===== src/rtl/ws2812_pkg.sv =====
// Shared WS2812 definitions for the receiver and the existing transmitter.
// Holds clock-derived pulse timing constants (in clocks) and the receiver
// FSM state encoding.
package ws2812_pkg;

    localparam int unsigned DEFAULT_CLK_HZ = 12000000;

    // Truncating conversion of a duration in ns to whole clock periods.
    function automatic int unsigned ns_to_clks(input int unsigned clk_hz,
                                               input int unsigned ns);
        longint unsigned prod;
        prod = longint'(clk_hz) * longint'(ns);
        return int'(prod / 64'd1000000000);
    endfunction

    function automatic int unsigned t0h_clks(input int unsigned clk_hz);
        return ns_to_clks(clk_hz, 350);
    endfunction

    function automatic int unsigned t1h_clks(input int unsigned clk_hz);
        return ns_to_clks(clk_hz, 700);
    endfunction

    // Decision point between the 0 and 1 high times.
    function automatic int unsigned bit_thresh_clks(input int unsigned clk_hz);
        return ns_to_clks(clk_hz, 600);
    endfunction

    // 50 us reset/latch low time.
    function automatic int unsigned latch_clks(input int unsigned clk_hz);
        return ns_to_clks(clk_hz, 50000);
    endfunction

    localparam int unsigned T0H          = t0h_clks(DEFAULT_CLK_HZ);
    localparam int unsigned T1H          = t1h_clks(DEFAULT_CLK_HZ);
    localparam int unsigned BIT_THRESH   = bit_thresh_clks(DEFAULT_CLK_HZ);
    localparam int unsigned LATCH_CYCLES = latch_clks(DEFAULT_CLK_HZ);

    typedef enum logic [1:0] {
        WAIT_LATCH = 2'd0,
        IDLE_LOW   = 2'd1,
        HIGH       = 2'd2
    } ws_state_t;

endpackage


===== src/rtl/ws2812_rx_din_sync.sv =====
// din_sync: two-flop synchronizer for the asynchronous WS2812 data line plus
// edge detection on the synchronized level.
//   CLK   system clock
//   RST   synchronous active-high reset
//   DIN   asynchronous serial data line
//   din_s synchronized level (2 clocks behind DIN)
//   rise  one-cycle pulse on the first synchronized high cycle
//   fall  one-cycle pulse on the first synchronized low cycle
module din_sync (
    input  logic CLK,
    input  logic RST,
    input  logic DIN,
    output logic din_s,
    output logic rise,
    output logic fall
);

    logic meta;
    logic sync;
    logic prev;

    always_ff @(posedge CLK) begin
        if (RST) begin
            meta <= 1'b0;
            sync <= 1'b0;
            prev <= 1'b0;
        end else begin
            meta <= DIN;
            sync <= meta;
            prev <= sync;
        end
    end

    assign din_s = sync;
    assign rise  = sync & ~prev;
    assign fall  = ~sync & prev;

endmodule


===== src/rtl/ws2812_rx.sv =====
// ws2812_rx: WS2812 serial pixel receiver.
// Measures each high pulse on DIN, classifies it as 0/1 bit (or glitch /
// overlong error), assembles 24-bit GRB words and presents them as RGB with
// their frame position. A long low gap ends the frame.
//   CLK          system clock
//   RST          synchronous active-high reset
//   DIN          asynchronous WS2812 data line
//   r/g/b_value  colour bytes of the last pixel received (held)
//   pixel_index  frame position of the pixel on r/g/b_value
//   pixel_valid  one-cycle strobe qualifying r/g/b_value and pixel_index
//   frame_done   one-cycle strobe on each detected latch gap
//   error        sticky: glitch, overlong high or partial pixel
//   overflow     sticky: more than MAX_PIXELS pixels in one frame
module ws2812_rx
    import ws2812_pkg::*;
#(
    parameter int unsigned CLK_HZ       = DEFAULT_CLK_HZ,
    parameter int unsigned BIT_THRESH   = bit_thresh_clks(CLK_HZ),
    parameter int unsigned MIN_HIGH     = 2,
    parameter int unsigned MAX_HIGH     = 18,
    parameter int unsigned LATCH_CYCLES = latch_clks(CLK_HZ),
    parameter int unsigned MAX_PIXELS   = 10
) (
    input  logic       CLK,
    input  logic       RST,
    input  logic       DIN,
    output logic [7:0] r_value,
    output logic [7:0] g_value,
    output logic [7:0] b_value,
    output logic [3:0] pixel_index,
    output logic       pixel_valid,
    output logic       frame_done,
    output logic       error,
    output logic       overflow
);

    localparam int unsigned LW = $clog2(LATCH_CYCLES + 1);
    localparam int unsigned HW = $clog2(MAX_HIGH + 2);

    localparam logic [LW-1:0] LATCH_END = LW'(LATCH_CYCLES);
    localparam logic [LW-1:0] LATCH_PRE = LW'(LATCH_CYCLES - 1);
    localparam logic [HW-1:0] HIGH_SAT  = HW'(MAX_HIGH + 1);
    localparam logic [HW-1:0] HIGH_MIN  = HW'(MIN_HIGH);
    localparam logic [HW-1:0] HIGH_THR  = HW'(BIT_THRESH);
    localparam logic [3:0]    LAST_IDX  = 4'(MAX_PIXELS - 1);

    logic din_s;
    logic rise;
    logic fall;

    din_sync u_din_sync (
        .CLK   (CLK),
        .RST   (RST),
        .DIN   (DIN),
        .din_s (din_s),
        .rise  (rise),
        .fall  (fall)
    );

    ws_state_t     state;
    ws_state_t     state_n;
    logic [LW-1:0] low_cnt;
    logic [HW-1:0] high_cnt;
    logic [23:0]   shift;
    logic [4:0]    bit_cnt;
    logic [3:0]    pix_idx;
    logic          pix_full;   // MAX_PIXELS already delivered this frame
    logic          pix_load;   // complete word sitting in shift
    logic          frame_err;  // error raised since the frame started
    logic          frame_ovf;  // overflow raised since the frame started

    logic take_bit;
    logic bit_val;
    logic glitch;
    logic timeout;
    logic frame_end;
    logic frame_start;

    always_comb begin
        state_n     = state;
        take_bit    = 1'b0;
        bit_val     = 1'b0;
        glitch      = 1'b0;
        timeout     = 1'b0;
        frame_end   = 1'b0;
        frame_start = 1'b0;
        case (state)
            WAIT_LATCH: begin
                if (!rise && low_cnt == LATCH_END) begin
                    state_n     = IDLE_LOW;
                    frame_start = 1'b1;
                end
            end
            IDLE_LOW: begin
                if (rise) begin
                    state_n = HIGH;
                end else if (!din_s && low_cnt == LATCH_PRE) begin
                    // Counter reaches LATCH_CYCLES on this edge and then
                    // saturates, so this fires once per gap.
                    frame_end = 1'b1;
                end
            end
            HIGH: begin
                // Saturation is checked before the falling edge so a high of
                // exactly MAX_HIGH+1 clocks is rejected.
                if (high_cnt == HIGH_SAT) begin
                    timeout = 1'b1;
                    state_n = WAIT_LATCH;
                end else if (fall) begin
                    state_n = IDLE_LOW;
                    if (high_cnt < HIGH_MIN) begin
                        glitch = 1'b1;
                    end else begin
                        take_bit = 1'b1;
                        bit_val  = (high_cnt >= HIGH_THR);
                    end
                end
            end
            default: state_n = WAIT_LATCH;
        endcase
    end

    always_ff @(posedge CLK) begin
        if (RST) begin
            state       <= WAIT_LATCH;
            low_cnt     <= '0;
            high_cnt    <= '0;
            shift       <= '0;
            bit_cnt     <= '0;
            pix_idx     <= '0;
            pix_full    <= 1'b0;
            pix_load    <= 1'b0;
            frame_err   <= 1'b0;
            frame_ovf   <= 1'b0;
            r_value     <= '0;
            g_value     <= '0;
            b_value     <= '0;
            pixel_index <= '0;
            pixel_valid <= 1'b0;
            frame_done  <= 1'b0;
            error       <= 1'b0;
            overflow    <= 1'b0;
        end else begin
            state       <= state_n;
            pixel_valid <= 1'b0;
            frame_done  <= 1'b0;
            pix_load    <= 1'b0;

            if (din_s) begin
                low_cnt <= '0;
            end else if (low_cnt != LATCH_END) begin
                low_cnt <= low_cnt + LW'(1);
            end

            if (state == IDLE_LOW && rise) begin
                high_cnt <= HW'(1);
            end else if (state == HIGH && din_s && high_cnt != HIGH_SAT) begin
                high_cnt <= high_cnt + HW'(1);
            end

            if (glitch || timeout) begin
                error     <= 1'b1;
                frame_err <= 1'b1;
            end

            if (timeout) begin
                shift    <= '0;
                bit_cnt  <= '0;
                pix_idx  <= '0;
                pix_full <= 1'b0;
            end

            if (frame_start) begin
                frame_err <= 1'b0;
                frame_ovf <= 1'b0;
            end

            if (take_bit) begin
                shift <= {shift[22:0], bit_val};
                if (bit_cnt == 5'd23) begin
                    bit_cnt  <= '0;
                    pix_load <= 1'b1;
                end else begin
                    bit_cnt <= bit_cnt + 5'd1;
                end
            end

            // Word is unpacked one clock after its last bit; wire order GRB.
            if (pix_load) begin
                g_value     <= shift[23:16];
                r_value     <= shift[15:8];
                b_value     <= shift[7:0];
                pixel_index <= pix_idx;
                pixel_valid <= 1'b1;
                if (pix_full) begin
                    overflow  <= 1'b1;
                    frame_ovf <= 1'b1;
                end else if (pix_idx == LAST_IDX) begin
                    pix_full <= 1'b1;
                end else begin
                    pix_idx <= pix_idx + 4'd1;
                end
            end

            if (frame_end) begin
                frame_done <= 1'b1;
                pix_idx    <= '0;
                pix_full   <= 1'b0;
                frame_err  <= 1'b0;
                frame_ovf  <= 1'b0;
                if (bit_cnt != 5'd0) begin
                    error   <= 1'b1;
                    bit_cnt <= '0;
                    shift   <= '0;
                end else if (!frame_err && !frame_ovf) begin
                    error    <= 1'b0;
                    overflow <= 1'b0;
                end
            end
        end
    end

endmodule


===== config.mk =====
export PLATFORM = asap7
export DESIGN_NAME = ws2812_rx
export DESIGN_NICKNAME = d
export VERILOG_FILES = /design/src/rtl/ws2812_pkg.sv /design/src/rtl/ws2812_rx_din_sync.sv /design/src/rtl/ws2812_rx.sv
export SDC_FILE = /design/constraint.sdc
export NUM_CORES = 1
export LEC_CHECK = 0
export CORE_MARGIN = 1
export CORE_UTILIZATION = 58
export CORNER = TC
export DETAILED_ROUTE_END_ITERATION = 8
export DONT_BUFFER_PORTS = 1
export GPL_ROUTABILITY_DRIVEN = 1
export PLACE_DENSITY_LB_ADDON = 0.15
export SYNTH_ARGS = -nofsm -noshare
export SYNTH_HDL_FRONTEND = slang
export SYNTH_SLANG_ARGS = --single-unit
export TNS_END_PERCENT = 1

===== constraint.sdc =====
# times in ps, capacitances in fF
create_clock -name CLK -period 330 [get_ports CLK]
set_clock_uncertainty 10 [all_clocks]
set_input_delay 82.5 -clock CLK [delete_from_list [all_inputs] [get_ports CLK]]
set_output_delay 82.5 -clock CLK [all_outputs]
set_load 0.5 [all_outputs]

=== After elaboration in Yosys (flattened, before gate mapping) ===
Index checks and enable logic that the tools add are counted.

* Add/sub/neg operators: 4
* Multipliers: 0
* Div/mod/pow operators: 0
* Magnitude comparators: 2
* Eq/ne operators: 12
* Shifts and indexed selects: 0
* Mux-type cells: 58
* Bitwise gates (word level): 5
* Reduce and logical (&&, ||, !) cells: 20

{| class="wikitable"
|+ Operators by type and width
! kind !! number
|-
| two-way mux 24 bit || 4
|-
| two-way mux 1 bit || 40
|-
| two-way mux 5 bit || 5
|-
| equality test 10 bit (second input constant) || 2
|-
| two-way mux 4 bit || 4
|-
| adder 10 x 1 -> 10 bit (second input constant) || 1
|-
| adder 5 x 1 -> 5 bit (second input constant) || 2
|-
| equality test 5 bit (second input constant) || 2
|-
| inequality test 10 bit (second input constant) || 1
|-
| two-way mux 2 bit || 4
|-
| OR reduction 2 bit || 4
|-
| logical AND 1 bit || 6
|-
| case mux 2 bit (3 select lines) || 1
|-
| >= comparator 5 x 3 -> 1 bit (second input constant) || 1
|-
| < comparator 5 x 2 -> 1 bit (second input constant) || 1
|-
| inequality test 5 bit (second input constant) || 1
|-
| nonzero test 5 bit || 1
|-
| adder 4 x 1 -> 4 bit (second input constant) || 1
|-
| equality test 4 bit (second input constant) || 1
|-
| logical NOT 1 bit || 4
|-
| inequality test 2 bit (second input constant) || 2
|-
| inequality test 3 bit (second input constant) || 1
|-
| NOT 1 bit || 3
|-
| AND reduction 3 bit || 1
|-
| 7 further kinds || 8
|}

* Register bits: 89
* Bits in latches: 0
* Bits in writable memories: 0
* Bits in read-only memories: 0
* Output and inout port bits: 32
* Memories kept: 0

=== Depth between registers and ports, before layout ===
Gate-level depths: netlist of run 1.

* Depth after elaboration: 10
* Depth in mapped cells: 8

=== Modules after synthesis ===
Synthesis of run 1 repeated with hierarchy kept, for this count alone.

* Cells, all modules: 414
* Area, all modules: 57.781 µm²

{| class="wikitable"
|+ Modules (own cells, without submodules)
! module !! times used !! cells an instance !! area an instance (µm²) !! sequential area each (µm²)
|-
| ws2812_rx || 1 || 404 || 56.279 || 25.078
|-
| din_sync || 1 || 10 || 1.502 || 0.875
|}

=== Least setup slack after synthesis of run 1 ===
No wires, ideal clock.

* Kind: reg-to-reg
* From: register high_cnt[1]
* To: register bit_cnt[2]
* Setup time: 21.0 ps
* Data arrival time: 261.3 ps
* Path slack: 37.7 ps
* Cell stages (with the launch flop): 8
* Path buffers: 2
* Period minus slack after synthesis: 292.3 ps
* Path through: DFFHQNx1 > AND4x1 > OR5x1 > OR2x2 > BUFx6f > BUFx4f > OR3x1 > AOI21x1

* Longest elaborated chain between the ends: 8

{| class="wikitable"
|+ Ends and longest elaborated chain
! item !! RTL line !! source
|-
| start: declaration || ws2812_rx.sv:63 || <nowiki>logic [HW-1:0] high_cnt;</nowiki>
|-
| start signal: assignment || ws2812_rx.sv:158 || <nowiki>high_cnt <= high_cnt + HW'(1);</nowiki>
|-
| < comparator 5 x 2 -> 1 bit || ws2812_rx.sv:111 || <nowiki>if (high_cnt < HIGH_MIN) begin</nowiki>
|-
| two-way mux 1 bit || ws2812_rx.sv:111 ||
|-
| two-way mux 1 bit || ws2812_rx.sv:109 || <nowiki>end else if (fall) begin</nowiki>
|-
| two-way mux 1 bit || ws2812_rx.sv:106 || <nowiki>if (high_cnt == HIGH_SAT) begin</nowiki>
|-
| two-way mux 1 bit || ws2812_rx.sv:87 || <nowiki>case (state)</nowiki>
|-
| two-way mux 5 bit (*) || ws2812_rx.sv:178 || <nowiki>if (take_bit) begin</nowiki>
|-
| two-way mux 5 bit || ws2812_rx.sv:211 || <nowiki>if (bit_cnt != 5'd0) begin</nowiki>
|-
| two-way mux 5 bit (*) || ws2812_rx.sv:205 || <nowiki>if (frame_end) begin</nowiki>
|-
| end signal: assignment || ws2812_rx.sv:184 || <nowiki>bit_cnt <= bit_cnt + 5'd1;</nowiki>
|-
| end: declaration || ws2812_rx.sv:65 || <nowiki>logic [4:0] bit_cnt;</nowiki>
|}

Mark *: on every way between the ends. The rest lies on a longest branch, timed or not.
A chain may end at the register's enable or synchronous reset.

=== Worst setup path after layout of run 1 ===
* From: register state[0]
* To: register shift[7]

* Longest elaborated chain between the ends: 6

{| class="wikitable"
|+ Ends and longest elaborated chain
! item !! RTL line !! source
|-
| start: declaration || ws2812_rx.sv:60 || <nowiki>ws_state_t state;</nowiki>
|-
| start signal: assignment || ws2812_rx.sv:144 || <nowiki>state <= state_n;</nowiki>
|-
| equality test 2 bit || ws2812_rx.sv:87 ||
|-
| two-way mux 1 bit || ws2812_rx.sv:87 ||
|-
| two-way mux 24 bit || ws2812_rx.sv:166 || <nowiki>if (timeout) begin</nowiki>
|-
| two-way mux 24 bit || ws2812_rx.sv:178 ||
|-
| two-way mux 24 bit || ws2812_rx.sv:211 ||
|-
| two-way mux 24 bit (*) || ws2812_rx.sv:205 ||
|-
| end signal: assignment || ws2812_rx.sv:179 || <nowiki>shift <= {shift[22:0], bit_val};</nowiki>
|-
| end: declaration || ws2812_rx.sv:64 || <nowiki>logic [23:0] shift;</nowiki>
|}

Marked as above.

==> results of run 1 <==
cells by family after synthesis:
group	Yosys count	share of synthesized area, %
buffers and inverters	83	8.979
xor gates and xnor gates	4	1.158
DFF	89	45.79
and+or+nand+nor	147	24.62
AOI/OAI and AO/OA	90	19.45
worst register-to-register path: stages (launching register included):
cell,delay (ps)
DFFHQNx1,74
INVx1,29
AND5x1,44
AND4x2,50
AO21x2,30
BUFx6f,39
NOR2x1,32
worst min path at each step:
stage | startpoint | end | slack, ps
after global placement | u_din_sync.meta | u_din_sync.din_s | 39
after CTS | RST | pix_load | 5
after global routing | RST | pix_load | 2
final | RST | pix_load | 8
after floorplan | u_din_sync.meta | u_din_sync.din_s | 39
after detailed placement | u_din_sync.meta | u_din_sync.din_s | 39
state kept, by name, indices dropped and copies added (netlist names), 2 cells and up:
name and cells:
high_cnt 5, shift 24, pixel_index 4, bit_cnt 5, pix_idx 4, b_value 8, g_value 8, state 2
r_value 8, low_cnt 10
per-layer routing:
layer	up-vias	share of wire [%]	track usage, %
M1	1384	-	-
M2	1865	43	18.27
M3	116	46	13.72
M4	32	7.0	2.140
M5	0	3.8	3.235
M6	0	0	0
M7	-	0	0
power by group through the flow:
stage               combinational [mW]  clock [mW]  sequential (mW)
CTS                             0.0135       0.196            0.320
detailed placement              0.0124           0            0.334
global placement                0.0124           0            0.334
floorplan                       0.0167           0            0.333
finish                          0.0134       0.193            0.320
global route                    0.0142       0.208            0.320
stage by stage:
step / power [mW] / instance area (um^2) / utilization, % / hold slack [ps] / worst slack (ps)
6_report: 0.5261 / 59.38 / 62.16 / 7.727 / 20.43
3_5_place_dp: 0.3469 / 57.46 / 60.15 / 39.31 / 28.07
4_1_cts: 0.5295 / 59.38 / 62.16 / 4.527 / 22.66
2_1_floorplan: 0.3498 / 56.67 / - / 38.86 / 37.71
5_1_grt: 0.5416 / 59.38 / 62.16 / 2.132 / 11.00
3_3_place_gp: 0.3467 / 57.46 / 60.15 / 39.24 / 30.58
synthesized netlist by cell type (10+ instances only):
cell type  number  share of area, %
AND2x2         13               2.0
AND3x1         14               2.2
AOI21x1        12               2.5
BUFx2          15               1.9
DFFHQNx1       89                46
INVx1          58               4.5
NAND2x1        42               6.5
NOR2x1         24               3.7
NOR2x2         10               2.6
OA211x2        30               6.2
OA22x2         24               6.2
OR3x1          17               2.6
timing repair:
action / CTS / global route
endpoints found under the hold margin: 8 / 0
gates resized for setup: 0 / 0
hold buffers: 2 / 0
final cells by class:
cell class | count | area [um^2] | area share [%]
tap | 72 | 2.100 | 3.535
sequential | 89 | 25.95 | 43.70
clock buffer | 14 | 1.604 | 2.701
timing repair buffer | 14 | 1.371 | 2.308
inverter | 58 | 2.552 | 4.297
clock inverter | 2 | 0.1750 | 0.2946
multi-input combinational | 241 | 25.63 | 43.16
==> flow_summary.toml, run 1 <==
[floorplan]
die-area_um2 = 141.2
fp.coreArea_um2 = 95.53
die_w_um = 11.88
row_count = 36
start_util_pct = 59.33
pin_count = 35
fp.dieH_um = 11.88

[cells_and_area]
final_common_cell = "DFFHQNx1"
fin_cells = 490
num_antenna_cells = 0
fillers = 506
final_nets = 416
drive_gt1_share_pct = 30.38
final_cell_mix = "DFFHQNx1, INVx1, NAND2x1"
syn_to_final_growth_pct = 4.786

[drt]
dr_wl_m4_um = 56
ant_nets = 0
drt_iter0_drc = 113
dr.pass1.iters = 3
num_vias = 3397
wl_per_cell_um = 1.633
vias_per_cell = 6.933
wl_um = 800
drc_errors = 0
m2_length_um = 345
wl_m3_um = 368

[global_routing]
grt_pass1_vias = 3172
overflow = 0
grt_start_max_net_pins = 49
grt_pass1_wl_mm = 1.385
grtUsageTotal_pct = 7.562

[critical_path]
crit_chain = "INVx1 > AND5x1 > AND4x2 > AO21x2 > BUFx6f > NOR2x1"
endpoint = "shift[7]"
critPathLaunch = "state[0]"
crit_family = "simple AND/OR/NAND/NOR gates"
cp_num_buf_inv = 2
cp-start-kind = "register"
required_ps = 384
r2r_end = "shift[7]"
reg2reg_depth = 6
path_max_fanout = 29
slowest_stage = "DFFHQNx1"
cpPeakStageDelay_ps = 74
criticalPathCategory = "register to register"
arrival_ps = 364
r2r_slack_ps = 20
crit_path_end_kind = "register"
cp.depth = 6
reg2reg_from = "state[0]"

[synthesis]
yosysWarnings = 1
syn_nets = 416
synthesis.area_um2 = 56.67
ys_ff_latch = 89
synth.distinct_cells = 34
postSynthCellCount = 413
synth-main-ff-cell = "DFFHQNx1"
synth-seq-area-share_pct = 45.79
async_flop_share_pct = 0
syn_area_per_cell_um2 = 0.1372

[clock_network]
numCtsBuffers = 9
postCtsSetupBuffers = 0
clk_pin_slew_ps = 41
clock_latency_ps = 68
cts_max_path_buffers = 2
cts_tree = "done"
cts_root_buffer = "BUFx2"
cts.sinks = 89
h-tree-depth = 3

[hold_path]
hp-class = "input pin to register"
worstHoldPathCells = 2

[timing]
maxSlewHeadroom_pct = 68.89
tns_ps = 0
finalSetupViolations = 0
rsz0062_at_grt = "false"
slew_viol_final = 0
fmax_ghz = 3.230
final_hold_viol_count = 0
min_period_over_period_pct = 93.81
worst_pin_slew_ps = 99.55
period_minus_slack_ps = 309.6

[power_and_ir_drop]
p_comb_share_pct = 2.5
ir_worst_vdd_uv = 3687
intPower_mw = 0.4089
power.leakage_nw = 55.82
p_seq_share_pct = 60.7
swShare_pct = 22.27
p_per_area_nw_per_um2 = 8859
pwr-share-clk_pct = 36.7
p_switching_mw = 0.1171

[place]
placement.io_buffers = 0
place_inst = 472
dp_hpwl_um = 544.1
routabilityCongestion = 0.5076

[flow_run]
max_cap_violations = 0

[outcome]
status = "completed"
(Power assumes the default switching activity.)
==> run 2: changes to the inputs <==
CORE_UTILIZATION = 57   (was 58)
clock period = 258 ps   (was 330 ps; I/O delays follow)
==> flow_summary.toml, run 2 (synthesis results as in run 1) <==
[outcome]
status = "finished with violations"
violations = "setup timing"

[timing]
period_minus_slack_ps = 258.7
final_hold_viol_count = 0
maxSlewHeadroom_pct = 72.32
setup_ws_ps = -0.6659
min_period_over_period_pct = 100.3
fmax_ghz = 3.866
finalSetupViolations = 2
worst_pin_slew_ps = 88.57
rsz0062_at_grt = "true"
slew_viol_final = 0

[power_and_ir_drop]
swShare_pct = 24.15
p_per_area_nw_per_um2 = 10950
p_seq_share_pct = 58.9
intPower_mw = 0.5240
ir_worst_vdd_uv = 4913
power.leakage_nw = 63.83
p_comb_share_pct = 3.3
p_switching_mw = 0.1668
p_total_mw = 0.6909
pwr-share-clk_pct = 37.7

[floorplan]
fp.coreArea_um2 = 96.58
start_util_pct = 58.68
die-area_um2 = 143.3
fp.dieH_um = 11.97
die_w_um = 11.97
row_count = 36
pin_count = 35

[global_routing]
grt_use_m2_pct = 17.77
use_m4_pct = 2.648
overflow = 0
busiest_layer = "M2"
grt_pass1_vias = 3353
grt_pass1_wl_mm = 1.454
grtUsageTotal_pct = 7.464
grt.m3_usage_pct = 13.70
grt_start_max_net_pins = 49

[cells_and_area]
final_common_cell = "DFFHQNx1"
syn_to_final_growth_pct = 11.32
final_cell_mix = "DFFHQNx1, INVx1, NAND2x1"
final_util_pct = 65.32
regMostFlops = "shift"
reg_top3 = "shift (24), low_cnt (10)"
final_nets = 444
drive_gt1_share_pct = 35.43
largest_reg_flops = 24
num_antenna_cells = 0

[critical_path]
reg2reg_from = "high_cnt[1]"
r2r_end = "shift[13]"
reg2reg_depth = 6
crit_path_end_kind = "register"
arrival_ps = 306
required_ps = 305
path_max_fanout = 7
cp-start-kind = "register"
criticalPathCategory = "register to register"
r2r_slack_ps = -0.7

[drt]
drt_iter0_drc = 88
dr.pass1.iters = 4
ant_nets = 0
num_vias = 3491
drc_errors = 0
wl_um = 836
vias_per_cell = 6.739
wl_per_cell_um = 1.614

[hold_path]
holdPathEnd = "high_cnt[0]"
hp-start = "RST"
worstHoldPathCells = 2
hp-class = "input pin to register"

[flow_run]
max_cap_violations = 0

[clock_network]
h-tree-depth = 3
cts_tree = "done"
cts_max_path_buffers = 2
clock_latency_ps = 70
clk_pin_slew_ps = 45
numCtsBuffers = 9
cts.sinks = 89
cts_root_buffer = "BUFx2"

[place]
placement.io_buffers = 0
dp_hpwl_um = 588.8
routabilityCongestion = 0.5330
[run 2: changes by cell type in the layout (fill, tap and decap cells not counted), sizes merged]
| cell | delta |
|---|---|
| BUF | +26 |
| INV | +1 |
| CKINVDC | +1 |
[run 2: worst max path at each step]
stage | slack (ps) | startpoint | cells past startpoint | endpoint
after floorplan | -24 | high_cnt[1] | 7 | bit_cnt[2]
final | -0.7 | high_cnt[1] | 6 | shift[13]
after global routing | -7 | low_cnt[2] | 5 | low_cnt[9]
after CTS | -0.2 | low_cnt[2] | 6 | bit_cnt[0]
after detailed placement | -0.07 | high_cnt[1] | 6 | shift[14]
after global placement | 3 | high_cnt[1] | 6 | shift[14]
[run 2: what timing repair did]
| action | in CTS | in global routing |
|---|---|---|
| endpoints found under the hold margin | 16 | 0 |
| setup buffers | 0 | 0 |
| endpoints found under the setup margin | 29 | 33 |
| pin swaps | 2 | 8 |
| cloned | 1 | 0 |
| hold buffers | 3 | 0 |
| gates resized for setup | 4 | 4 |
[run 2: power groups by stage]
stage	Combinational [mW]	Sequential (mW)	Clock, mW
final	0.0231	0.407	0.261
after global routing	0.0242	0.407	0.277
after CTS	0.0233	0.407	0.264
after detailed placement	0.0211	0.427	0
after global placement	0.0209	0.427	0
after floorplan	0.0214	0.426	0
[run 2: per-layer routing]
| metal | up-vias | part of all wire [%] | wire [um] |
|---|---|---|---|
| M2 | 1889 | 44 | 367 |
| M7 | - | 0 | 0 |
| M1 | 1441 | - | - |
| M5 | 0 | 3.0 | 25 |
| M3 | 130 | 46 | 385 |
| M6 | 0 | 0 | 0 |
| M4 | 31 | 6.9 | 58 |
[run 2: per-stage QoR]
stage | std cells | worst slack [ps] | hold slack, ps | cell area, um^2 | TNS, ps
floorplan | 413 | -24.20 | 38.86 | 56.83 | -470.9
global placement | 498 | 3.452 | 38.10 | 60.32 | 0
detailed placement | 498 | -0.06929 | 38.73 | 60.32 | -0.06929
CTS | 518 | -0.1919 | 5.339 | 62.91 | -0.2665
global route | 518 | -6.583 | 2.127 | 63.09 | -116.8
finish | 518 | -0.6659 | 8.195 | 63.09 | -0.8195
[run 2: layout make-up]
class | count | area (um^2)
Fill cell | 491 | 33.49
Sequential cell | 89 | 25.95
Multi-Input combinational cell | 241 | 25.82
Timing Repair Buffer | 42 | 4.534
Inverter | 58 | 2.581
Tap cell | 72 | 2.100
Clock buffer | 12 | 1.414
Clock inverter | 4 | 0.6853
[run 2: worst max-delay path: stages (launching register included)]
cell and delay [ps]:
DFFHQNx1 67, AND4x1 25, OR5x1 46, OR2x6 36, BUFx6f 22, OA22x2 28
NOR2x2 10
==> run 3: changes to the inputs <==
clock period = 230 ps   (was 258 ps; I/O delays follow)
==> flow_summary.toml, run 3 (synthesis results as in run 1) <==
[place]
dpl_worst_slack_ps = -27.91
dp_hpwl_um = 635.6
routabilityCongestion = 0.5365
placement.io_buffers = 0

[timing]
rsz0062_at_grt = "true"
final_hold_viol_count = 0
worst_pin_slew_ps = 63.66
maxSlewHeadroom_pct = 80.11
period_minus_slack_ps = 261.8
setup_ws_ps = -31.84
finalSetupViolations = 48
slew_viol_final = 0
fmax_ghz = 3.819
min_period_over_period_pct = 113.8

[cells_and_area]
final_nets = 464
syn_to_final_growth_pct = 13.20
num_antenna_cells = 0
largest_reg_flops = 24
final_common_cell = "DFFHQNx1"
final_cell_mix = "DFFHQNx1, INVx1, BUFx3"
regMostFlops = "shift"
reg_top3 = "shift (24), low_cnt (10)"
drive_gt1_share_pct = 38.84

[global_routing]
grt.m3_usage_pct = 14.72
overflow = 0
grt_use_m2_pct = 17.61
grtUsageTotal_pct = 7.613
busiest_layer = "M2"
use_m4_pct = 2.430
grt_pass1_vias = 3347
grt_pass1_wl_mm = 1.484
grt_start_max_net_pins = 33

[hold_path]
hp-start = "DIN"
hp-class = "input pin to register"
worstHoldPathCells = 3
holdPathEnd = "u_din_sync.meta"

[flow_run]
max_cap_violations = 0

[power_and_ir_drop]
p_total_mw = 0.7531
ir_worst_vdd_uv = 5097
p_per_area_nw_per_um2 = 11740
power.leakage_nw = 66.14

[clock_network]
cts_root_buffer = "BUFx2"
cts_max_path_buffers = 2
cts_tree = "done"
cts.sinks = 89
clock_latency_ps = 69
numCtsBuffers = 9
h-tree-depth = 3
clk_pin_slew_ps = 42

[floorplan]
die_w_um = 11.97
row_count = 36
fp.dieH_um = 11.97
fp.coreArea_um2 = 96.58
die-area_um2 = 143.3
start_util_pct = 58.68
pin_count = 35

[drt]
drc_errors = 0
wl_per_cell_um = 1.610
vias_per_cell = 6.647
drt_iter0_drc = 81
wl_um = 866
wl_m3_um = 416
ant_nets = 0
m2_length_um = 370
num_vias = 3576
dr_wl_m4_um = 54
dr.pass1.iters = 3

[critical_path]
r2r_end = "bit_cnt[1]"
reg2reg_depth = 6
criticalPathCategory = "register to register"
r2r_slack_ps = -32
reg2reg_from = "high_cnt[1]"
path_max_fanout = 5
required_ps = 273
arrival_ps = 305
cp-start-kind = "register"
crit_path_end_kind = "register"

[outcome]
status = "finished with violations"
violations = "setup timing"
## run 3: changes by cell type in the layout (fill, tap and decap cells not counted), sizes merged
cell / previous run / this run
CKINVDC: 1 / 0
BUF: 54 / 74
INV: 61 / 62
## run 3: final cells by class
type | count | area (um^2)
Multi-Input combinational cell | 241 | 25.97
Fill cell | 490 | 32.43
Inverter | 58 | 2.566
Clock inverter | 4 | 0.3937
Tap cell | 72 | 2.100
Clock buffer | 12 | 1.283
Sequential cell | 89 | 25.95
Timing Repair Buffer | 62 | 5.890
## run 3: worst max-delay path: stages (launching register included)
cell	delay (ps)
DFFHQNx1	69
AND4x1	27
OR5x1	42
OR2x2	34
BUFx3	23
OR3x1	31
AOI21x1	12
## run 3: worst max-delay path by stage
stage	start	end	slack (ps)	cells past startpoint
2_1_floorplan	high_cnt[1]	bit_cnt[2]	-52	7
3_5_place_dp	low_cnt[2]	shift[6]	-28	6
4_1_cts	high_cnt[1]	bit_cnt[1]	-30	6
6_report	high_cnt[1]	bit_cnt[1]	-32	6
5_1_grt	high_cnt[3]	bit_cnt[1]	-37	6
3_3_place_gp	high_cnt[1]	shift[18]	-24	6
## run 3: layer usage
| layer | share of wire, % | vias up |
|---|---|---|
| M1 | - | 1481 |
| M2 | 43 | 1932 |
| M3 | 48 | 131 |
| M4 | 6.2 | 32 |
| M5 | 2.9 | 0 |
| M6 | 0 | 0 |
| M7 | 0 | - |
## run 3: timing repair
item                                   CTS  global route
pin swaps                               33            14
hold buffers                             3             1
setup endpoints to repair               49            49
setup buffers                            3             1
resized for setup                        6             3
endpoints found under the hold margin   16             1
## run 3: power by group
part / total (mW) / leakage [nW] / switching (mW) / internal (mW)
Sequential: 0.457 / 19.5 / 0.00177 / 0.455
Combinational: 0.0276 / 44.6 / 0.0158 / 0.0118
Clock: 0.269 / 2.02 / 0.163 / 0.105
## run 3: per-stage QoR
step	setup TNS, ps	hold WS, ps	area (um^2)	cells	utilization [%]
finish	-1016	7.453	64.15	538	66.43
global route	-1294	0.3791	64.15	538	66.43
CTS	-975.2	1.379	63.82	536	66.08
detailed placement	-1048	39.11	61.43	514	63.60
global placement	-882.9	38.76	61.43	514	63.60
floorplan	-1552	38.86	56.83	413	-
